`src/rtl/rl_1r1u_arb_if.sv`:
```
// Requester, memory and response signals shared between the 1r1u arbiter and its environment.
interface rl_1r1u_arb_if #(
    parameter int NUMREQ  = 4,
    parameter int BITREQ  = 2,
    parameter int WIDTH   = 32,
    parameter int BITADDR = 13
);
    logic [NUMREQ-1:0]         req_read;
    logic [NUMREQ*BITADDR-1:0] req_adr;
    logic [NUMREQ-1:0]         rd_gnt;
    logic [NUMREQ-1:0]         req_write;
    logic [NUMREQ*WIDTH-1:0]   req_din;
    logic [NUMREQ-1:0]         wr_gnt;
    logic                      mem_ready;
    logic                      mem_read;
    logic [BITADDR-1:0]        mem_rd_adr;
    logic                      mem_write;
    logic [WIDTH-1:0]          mem_din;
    logic                      mem_rd_vld;
    logic [WIDTH-1:0]          mem_rd_dout;
    logic [NUMREQ-1:0]         rsp_vld;
    logic [WIDTH-1:0]          rsp_dout;
    logic [3:0]                outstd;
    logic                      seq_err;

    modport slave (
        input  req_read, req_adr, req_write, req_din, mem_ready, mem_rd_vld, mem_rd_dout,
        output rd_gnt, wr_gnt, mem_read, mem_rd_adr, mem_write, mem_din,
               rsp_vld, rsp_dout, outstd, seq_err
    );

    modport master (
        output req_read, req_adr, req_write, req_din, mem_ready, mem_rd_vld, mem_rd_dout,
        input  rd_gnt, wr_gnt, mem_read, mem_rd_adr, mem_write, mem_din,
               rsp_vld, rsp_dout, outstd, seq_err
    );
endinterface

```
`src/rtl/rl_1r1u_arb.sv`:
```
// Round-robin sharing of one read port and one update port of a 1r1u memory among NUMREQ
// requesters; read returns are steered back by a fixed-latency tag pipeline.
module rl_1r1u_arb #(
    parameter int NUMREQ  = 4,
    parameter int BITREQ  = 2,
    parameter int WIDTH   = 32,
    parameter int BITADDR = 13,
    parameter int RD_LAT  = 3
) (
    input logic          clk,
    input logic          rst,
    rl_1r1u_arb_if.slave bus
);
    typedef enum logic {ST_INIT, ST_RUN} state_e;

    state_e              state_q, state_d;
    logic [BITREQ-1:0]   rr_rd_q, rr_rd_d, rr_wr_q, rr_wr_d;
    logic [RD_LAT-1:0]   tag_vld_q;
    logic [BITREQ-1:0]   tag_idx_q [RD_LAT];
    logic [3:0]          outstd_q, outstd_d;
    logic                seq_err_q, seq_err_d;
    logic                grant_en, rd_hit, wr_hit, tail_vld;
    logic [BITREQ:0]     rd_pick, wr_pick;
    logic [BITREQ-1:0]   rd_idx, wr_idx, tail_idx;

    // First asserted request at or above ptr, wrapping; MSB of the result flags a hit.
    function automatic logic [BITREQ:0] rr_pick(input logic [NUMREQ-1:0] req,
                                                input logic [BITREQ-1:0] ptr);
        logic              hit;
        logic [BITREQ-1:0] idx;
        int                c;
        hit = 1'b0;
        idx = '0;
        for (int i = 0; i < NUMREQ; i++) begin
            c = int'(ptr) + i;
            if (c >= NUMREQ) c = c - NUMREQ;
            if (!hit && req[BITREQ'(c)]) begin
                hit = 1'b1;
                idx = BITREQ'(c);
            end
        end
        return {hit, idx};
    endfunction

    function automatic logic [BITREQ-1:0] rr_next(input logic [BITREQ-1:0] k);
        return (int'(k) == NUMREQ - 1) ? '0 : k + 1'b1;
    endfunction

    always_comb begin
        state_d = state_q;
        case (state_q)
            ST_INIT: if (bus.mem_ready)  state_d = ST_RUN;
            ST_RUN:  if (!bus.mem_ready) state_d = ST_INIT;
            default: state_d = ST_INIT;
        endcase

        // A falling mem_ready blocks grants in the very cycle it drops.
        grant_en = (state_q == ST_RUN) && bus.mem_ready;
        rd_pick  = rr_pick(bus.req_read, rr_rd_q);
        wr_pick  = rr_pick(bus.req_write, rr_wr_q);
        rd_hit   = rd_pick[BITREQ] & grant_en;
        wr_hit   = wr_pick[BITREQ] & grant_en;
        rd_idx   = rd_pick[BITREQ-1:0];
        wr_idx   = wr_pick[BITREQ-1:0];

        bus.rd_gnt     = '0;
        bus.mem_read   = 1'b0;
        bus.mem_rd_adr = '0;
        rr_rd_d        = rr_rd_q;
        if (rd_hit) begin
            bus.rd_gnt[rd_idx] = 1'b1;
            bus.mem_read       = 1'b1;
            bus.mem_rd_adr     = bus.req_adr[rd_idx*BITADDR +: BITADDR];
            rr_rd_d            = rr_next(rd_idx);
        end

        bus.wr_gnt    = '0;
        bus.mem_write = 1'b0;
        bus.mem_din   = '0;
        rr_wr_d       = rr_wr_q;
        if (wr_hit) begin
            bus.wr_gnt[wr_idx] = 1'b1;
            bus.mem_write      = 1'b1;
            bus.mem_din        = bus.req_din[wr_idx*WIDTH +: WIDTH];
            rr_wr_d            = rr_next(wr_idx);
        end

        tail_vld    = tag_vld_q[RD_LAT-1];
        tail_idx    = tag_idx_q[RD_LAT-1];
        bus.rsp_vld = '0;
        if (tail_vld && bus.mem_rd_vld) bus.rsp_vld[tail_idx] = 1'b1;
        bus.rsp_dout = bus.mem_rd_vld ? bus.mem_rd_dout : '0;

        outstd_d = outstd_q;
        case ({rd_hit, tail_vld})
            2'b10:   outstd_d = outstd_q + 4'd1;
            2'b01:   outstd_d = outstd_q - 4'd1;
            default: outstd_d = outstd_q;
        endcase
        seq_err_d = seq_err_q | (tail_vld != bus.mem_rd_vld);

        bus.outstd  = outstd_q;
        bus.seq_err = seq_err_q;
    end

    always_ff @(posedge clk or posedge rst) begin
        if (rst) begin
            state_q   <= ST_INIT;
            rr_rd_q   <= '0;
            rr_wr_q   <= '0;
            tag_vld_q <= '0;
            outstd_q  <= '0;
            seq_err_q <= 1'b0;
        end else begin
            state_q      <= state_d;
            rr_rd_q      <= rr_rd_d;
            rr_wr_q      <= rr_wr_d;
            tag_vld_q[0] <= rd_hit;
            for (int i = 1; i < RD_LAT; i++) tag_vld_q[i] <= tag_vld_q[i-1];
            outstd_q     <= outstd_d;
            seq_err_q    <= seq_err_d;
        end
    end

    // Requester index travels without reset; it is only consumed when its valid bit is set.
    always_ff @(posedge clk) begin
        tag_idx_q[0] <= rd_idx;
        for (int i = 1; i < RD_LAT; i++) tag_idx_q[i] <= tag_idx_q[i-1];
    end
endmodule
```
`src/flat_wrapper.sv`:
```
// flat-port wrapper written by rule: the top's interface ports become plain ports
module rl_1r1u_arb_flat 
#(
    parameter int NUMREQ  = 4,
    parameter int BITREQ  = 2,
    parameter int WIDTH   = 32,
    parameter int BITADDR = 13,
    parameter int RD_LAT  = 3
)
  (clk, rst, bus_req_read, bus_req_adr, bus_req_write, bus_req_din, bus_mem_ready, bus_mem_rd_vld, bus_mem_rd_dout, bus_rd_gnt, bus_wr_gnt, bus_mem_read, bus_mem_rd_adr, bus_mem_write, bus_mem_din, bus_rsp_vld, bus_rsp_dout, bus_outstd, bus_seq_err);
  rl_1r1u_arb_if #(.NUMREQ(NUMREQ), .BITREQ(BITREQ), .WIDTH(WIDTH), .BITADDR(BITADDR)) bus_i ();
  input logic clk;
  input logic rst;
  input wire logic [$bits(bus_i.req_read)-1:0] bus_req_read;
  input wire logic [$bits(bus_i.req_adr)-1:0] bus_req_adr;
  input wire logic [$bits(bus_i.req_write)-1:0] bus_req_write;
  input wire logic [$bits(bus_i.req_din)-1:0] bus_req_din;
  input wire logic [$bits(bus_i.mem_ready)-1:0] bus_mem_ready;
  input wire logic [$bits(bus_i.mem_rd_vld)-1:0] bus_mem_rd_vld;
  input wire logic [$bits(bus_i.mem_rd_dout)-1:0] bus_mem_rd_dout;
  output wire logic [$bits(bus_i.rd_gnt)-1:0] bus_rd_gnt;
  output wire logic [$bits(bus_i.wr_gnt)-1:0] bus_wr_gnt;
  output wire logic [$bits(bus_i.mem_read)-1:0] bus_mem_read;
  output wire logic [$bits(bus_i.mem_rd_adr)-1:0] bus_mem_rd_adr;
  output wire logic [$bits(bus_i.mem_write)-1:0] bus_mem_write;
  output wire logic [$bits(bus_i.mem_din)-1:0] bus_mem_din;
  output wire logic [$bits(bus_i.rsp_vld)-1:0] bus_rsp_vld;
  output wire logic [$bits(bus_i.rsp_dout)-1:0] bus_rsp_dout;
  output wire logic [$bits(bus_i.outstd)-1:0] bus_outstd;
  output wire logic [$bits(bus_i.seq_err)-1:0] bus_seq_err;
  assign bus_i.req_read = bus_req_read;
  assign bus_i.req_adr = bus_req_adr;
  assign bus_i.req_write = bus_req_write;
  assign bus_i.req_din = bus_req_din;
  assign bus_i.mem_ready = bus_mem_ready;
  assign bus_i.mem_rd_vld = bus_mem_rd_vld;
  assign bus_i.mem_rd_dout = bus_mem_rd_dout;
  assign bus_rd_gnt = bus_i.rd_gnt;
  assign bus_wr_gnt = bus_i.wr_gnt;
  assign bus_mem_read = bus_i.mem_read;
  assign bus_mem_rd_adr = bus_i.mem_rd_adr;
  assign bus_mem_write = bus_i.mem_write;
  assign bus_mem_din = bus_i.mem_din;
  assign bus_rsp_vld = bus_i.rsp_vld;
  assign bus_rsp_dout = bus_i.rsp_dout;
  assign bus_outstd = bus_i.outstd;
  assign bus_seq_err = bus_i.seq_err;
  rl_1r1u_arb #(.NUMREQ(NUMREQ), .BITREQ(BITREQ), .WIDTH(WIDTH), .BITADDR(BITADDR), .RD_LAT(RD_LAT)) u_core (.clk(clk), .rst(rst), .bus(bus_i));
endmodule
```
`config.mk`:
```
export PLATFORM = ihp-sg13g2
export DESIGN_NAME = rl_1r1u_arb_flat
export DESIGN_NICKNAME = d
export VERILOG_FILES = /design/src/rtl/rl_1r1u_arb_if.sv /design/src/rtl/rl_1r1u_arb.sv /design/src/flat_wrapper.sv
export SDC_FILE = /design/constraint.sdc
export NUM_CORES = 1
export LEC_CHECK = 0
export ABC_AREA = 1
export ABC_CLOCK_PERIOD_IN_PS = 1600
export BUFFER_PORTS_ARGS = -buffer_cell sg13g2_buf_4
export CAP_MARGIN = 20
export CORE_MARGIN = 20
export CORE_UTILIZATION = 44
export DETAILED_ROUTE_END_ITERATION = 10
export PLACE_DENSITY = 0.86
export SLEW_MARGIN = 40
export SYNTH_ARGS = -nofsm -noshare
export SYNTH_HDL_FRONTEND = slang
export SYNTH_SLANG_ARGS = --single-unit
```
`constraint.sdc`:
```
create_clock -name clk -period 1.6 [get_ports clk]
set_clock_uncertainty 0.15 [all_clocks]
set_input_delay 0.24 -clock clk [delete_from_list [all_inputs] [get_ports clk]]
set_output_delay 0.24 -clock clk [all_outputs]
set_load 0.005 [all_outputs]
```
==> results of run 1 <==
-- logic make-up after synthesis --
family          share of synthesized area, %
simple gates                            67.1
xor+xnor                                1.53
buf+inv                                 16.3
flops                                   14.0
other cells                            0.109
compound gates                          1.01
-- what timing repair did --
action	CTS
endpoints found under the hold margin	1
hold buffers	1
endpoints found under the setup margin	58
pin swaps	46
resized for setup	124
setup buffers	26
-- Yosys cell counts --
| cell type | count |
|---|---|
| nand2_1 | 190 |
| nand3_1 | 186 |
| nor2_1 | 103 |
| inv_1 | 58 |
| dfrbpq_1 | 19 |
| buf_4 | 16 |
| nor2_2 | 16 |
| buf_2 | 15 |
| nand2_2 | 15 |
| buf_1 | 11 |
| buf_8 | 11 |
| nor3_1 | 11 |
| a21oi_1 | 6 |
| nor2b_1 | 6 |
| xnor2_1 | 5 |
| nor3_2 | 4 |
| inv_2 | 3 |
| nand2b_1 | 3 |
| inv_8 | 2 |
| nand4_1 | 2 |
| xor2_1 | 2 |
| a21o_1 | 1 |
| nor2b_2 | 1 |
| nor4_1 | 1 |
| or3_1 | 1 |
| tiehi | 1 |
-- per-stage QoR --
step | cell area, um^2 | std cells | worst slack (ns) | TNS, ns | hold slack (ns)
after CTS | 13200 | 1115 | -0.392 | -17.92 | 0.0430
after global placement | 12000 | 1082 | -0.182 | -7.76 | 0.0348
after detailed placement | 12000 | 1082 | -0.276 | -11.77 | 0.0380
after floorplan | 6680 | 694 | 0.0806 | 0 | 0.0336
==> key figures, run 1 <==
Logic synthesis
  – Post-synth design cell area: 0.00664 mm^2
  – Flip-flop and latch count after synthesis: 19
  – Per-instance average area after synthesis: 9.64 um^2
  – Number of different library cells in the post-synthesis netlist: 26
  – Sequential element share of the synthesized area: 14.0%
  – Yosys warning total: 2
  – Largest area contributor in the netlist: nand3_1
  – Top area cells in the synthesized netlist: nand3_1 (25%), nand2_1 (21%), dfrbpq_1 (14%), nor2_1 (11%), inv_1 (4.8%)
  – Share of the synthesized area in the top cell type: 25.4%
  – Instance count of the mapped netlist: 689

Timing
  – Type of pin the worst path ends at: primary output
  – Worst endpoint after global-route timing repair: bus_mem_din[7]

CTS
  – Sinks on Clock Net: 19
  – Max H-tree Level: 2
  – Number of buffers created by CTS: 5
  – Root buffer cell: buf_4
  – Max Root-Sink Buffers: 2

Global route
  – Initial antenna violation count: 0
  – Largest net degree at the start of global routing: 9

Floorplan
  – Chip height: 163 um
  – Total I/O pin count: 320
  – Initial cell density of the core: 46.3%
  – Total number of placement rows: 31
  – Floorplan die width: 163 um

Status
  – Terminating stage of the flow: 5_1_grt
  – Outcome: did not finish
  – Error Message: [ERROR DPL-0033] detailed placement checks failed during check placement.

Place
  – Weighted congestion reported at the end of routability-driven placement: 0.664
  – Number of port buffers: 319
  – Total half-perimeter wirelength after legalization and detailed placement: 25.5 mm
==> run 2: changes to the inputs <==
--- a/config.mk
+++ b/config.mk
@@ -10,9 +10,9 @@
 export BUFFER_PORTS_ARGS = -buffer_cell sg13g2_buf_4
 export CAP_MARGIN = 20
 export CORE_MARGIN = 20
-export CORE_UTILIZATION = 44
+export CORE_UTILIZATION = 40
 export DETAILED_ROUTE_END_ITERATION = 10
-export PLACE_DENSITY = 0.86
+export PLACE_DENSITY_LB_ADDON = 0.15
 export SLEW_MARGIN = 40
 export SYNTH_ARGS = -nofsm -noshare
 export SYNTH_HDL_FRONTEND = slang
==> run 2 against run 1 <==
Effect of this change: the flow now finishes, with violations (negative setup slack); synthesized cell count unchanged; area after synthesis did not move.
==> key figures, run 2 <==
Routing
  – Aggregate routed wire length: 30.1 mm
  – Mean routed wirelength per cell: 26.4 um
  – Number of nets still failing antenna checks after routing: 0
  – Detail-routed via count per cell: 5.47
  – Number of remaining DRC errors: 0
  – Initial DRC Count: 363
  – Number of iterations in the first detailed-routing pass: 5
  – Routed via count: 6238

Final layout
  – ANT cells: 0
  – Commonest cells after routing, fill and taps aside: buf_4 (323), nand3_1 (186), nand2_1 (144), buf_1 (75), nand2_2 (61)
  – Nets: 1365
  – Top reg by flops: u_core.tag_idx_q
  – Signed area change from the synthesized netlist to the final layout: 108%
  – Number of flip-flops under the largest register name: 6
  – Most common library cell in the layout ignoring fill and taps: buf_4
  – Fraction of layout instances using a drive strength above 1: 49.9%
  – Layout Cell Area excl Fill: 0.0138 mm^2

Worst setup path
  – End point of the critical path: bus_mem_rd_adr[6]
  – Crit path kind: register to output pin
  – Biggest cell delay along the critical path: 0.20 ns
  – Launching point of the worst reg2reg path: u_core.rr_rd_q[0]
  – Critical Path RT: 1.21 ns
  – Endpoint of the lowest-slack register-to-register path: u_core.rr_rd_q[1]
  – Data arrival time of the critical path: 1.72 ns
  – Critical Path Source Type: register
  – Number of cells on the worst reg-to-reg path: 16
  – Internal reg-to-reg setup slack: -0.14 ns
  – Count of cell instances traversed by the critical path: 17
  – Sequence of cells on the critical path: buf_8, inv_8, nand2_2, nand2_2, nand2_2, nand3_1, nor2_2, buf_1, nor2b_2, nor2_2, buf_8, buf_8, nand3_1, nand2_1, nor2_1, nor2_1, buf_4
  – Critical path buffers and inverters: 6
  – Maximum fanout encountered on the critical timing path: 8
  – Cell type of the slowest stage on the worst timing path: dfrbpq_2
  – Kind of cell adding the most delay to the critical path: simple AND/OR/NAND/NOR gates
  – Source of the critical timing path: u_core.rr_rd_q[0]
  – Worst Setup End Kind: output pin

Timing
  – Number of max-fanout violations in the final report: 0
  – Ratio of final minimum period to clock period: 132%
  – Final count of pins violating max slew: 0
  – Fin crit period: 2.11 ns
  – Setup repair after global routing missed its margin: true
  – Setup violation total in the final timing report: 57
  – Measured slew at the worst slew-check pin: 0.218 ns
  – Slack of the critical path: -0.508 ns
  – Hold violation count in the final report: 0
  – Timing-limited maximum frequency: 474 MHz
  – Headroom to the max-slew limit: 91.3%

Global route
  – Overflow left after global routing: 0
  – Initial antenna violation count: 0
  – Largest net degree at the start of global routing: 9
  – Tot GR Track Use: 12.9%
  – Via count of the first global-routing pass: 5932
  – First-pass GRT wire length: 41.6 mm

Logic synthesis
  – Flip-flop and latch count after synthesis: 19 (unchanged)
  – Instance count of the mapped netlist: 689 (unchanged)
  – Sequential element share of the synthesized area: 14.0% (unchanged)
  – Top area cells in the synthesized netlist: nand3_1 (25%), nand2_1 (21%), dfrbpq_1 (14%), nor2_1 (11%), inv_1 (4.8%)
  – Largest area contributor in the netlist: nand3_1
  – Yosys warning total: 2 (unchanged)
  – Share of the synthesized area in the top cell type: 25.4% (unchanged)
  – Post-synth design cell area: 0.00664 mm^2 (unchanged)
  – Number of different library cells in the post-synthesis netlist: 26 (unchanged)
  – Per-instance average area after synthesis: 9.64 um^2 (unchanged)
  – Most used standard cell by instance count after synthesis: nand2_1
  – Most frequent cells after synthesis: nand2_1 (190), nand3_1 (186), nor2_1 (103)
  – Commonest register cell after synthesis: dfrbpq_1

CTS
  – Number of buffers created by CTS: 5 (unchanged)
  – Worst-Skew Late Latency: 0.19 ns
  – Sinks on Clock Net: 19 (unchanged)
  – Root buffer cell: buf_4
  – Max Root-Sink Buffers: 2 (unchanged)
  – CTS tree: done
  – Reg clk slew, reported paths: 0.04 ns
  – Max H-tree Level: 2 (unchanged)

Floorplan
  – Floorplan die width: 169 um (+3.7%)
  – Initial cell density of the core: 41.4% (-4.9 points)
  – Total I/O pin count: 320 (unchanged)
  – Chip height: 169 um (+3.7%)
  – Area enclosed by the die boundary: 0.0285 mm^2
  – Total number of placement rows: 33 (+6.5%)
  – Standard cell core area: 0.0160 mm^2
  – Well-Tap Cells: 0

Place
  – Number of port buffers: 319 (unchanged)
  – Weighted congestion reported at the end of routability-driven placement: 0.634 (-4.6%)
  – Instance area after placement: 0.0121 mm^2 (+0.56%)
  – Total half-perimeter wirelength after legalization and detailed placement: 23.9 mm (-6.4%)

Flow run
  – Max-capacitance violation count: 0

Status
  – Violations in the final reports: negative setup slack
  – Outcome: complete, but fails checks

Hold path
  – Class of the worst hold path: register to register
==> run 2: cell counts after synthesis <==
Identical to the previous run, type by type.
==> run 2: layer usage <==
metal   GRT usage [%]  share of wire [%]  up-vias  wire length, um
Metal1              -                  -     3104                -
Metal2           36.0                 56     2838            17000
Metal3           17.1                 37      296            11100
Metal4          0.900                6.8        0             2060
Metal5              0                  0        -                0
==> run 2: final cells by class <==
| type | count | area, um^2 |
|---|---|---|
| tie cells | 6 | 43.5 |
| repair buffers | 493 | 7390 |
| inverters | 63 | 383 |
| clock inverters | 1 | 5.44 |
| clock buffers | 5 | 72.6 |
| flip-flops and latches | 19 | 936 |
| fillers | 584 | 2200 |
| multi-input cells | 553 | 5010 |
==> run 2: worst min path at each step <==
stage,start,endpoint,slack (ns),cells past startpoint
global route,u_core.tag_vld_q[1],u_core.tag_vld_q[2],0.05,0
detailed placement,u_core.tag_idx_q[0][1],u_core.tag_idx_q[0][3],0.04,0
finish,u_core.tag_vld_q[1],u_core.tag_vld_q[2],0.05,0
floorplan,u_core.tag_idx_q[0][0],u_core.tag_idx_q[0][2],0.03,0
global placement,u_core.tag_vld_q[1],u_core.tag_vld_q[2],0.04,0
CTS,u_core.tag_vld_q[1],u_core.tag_vld_q[2],0.05,0
==> run 2: kinds of logic after synthesis <==
| kind of cell | synth area share [%] |
|---|---|
| flops | 14.0 |
| xor+xnor | 1.53 |
| compound gates | 1.01 |
| other cells | 0.109 |
| simple gates | 67.1 |
| buf+inv | 16.3 |
==> run 2: what timing repair did <==
item                                   CTS  global route
gates cloned                             0             0
setup buffers                           28            23
hold buffers                             1             0
setup endpoints to repair               58            60
resized for setup                       73           137
pin swaps                               47            82
endpoints found under the hold margin    1             0
==> run 2: through the flow <==
stage / util, % / hold WS, ns / TNS [ns] / worst slack, ns / instances
final: 86.3 / 0.0491 / -21.91 / -0.508 / 1140
after CTS: 79.9 / 0.0478 / -18.89 / -0.411 / 1123
after detailed placement: 75.5 / 0.0382 / -12.54 / -0.348 / 1092
after global placement: 75.5 / 0.0369 / -8.44 / -0.214 / 1092
after floorplan: - / 0.0336 / 0 / 0.0806 / 694
after global routing: 86.3 / 0.0484 / -29.16 / -0.614 / 1140
Power of run 2 is not shown: default switching activity piles up to over one toggle a cycle in this logic, so the estimate is an artifact.
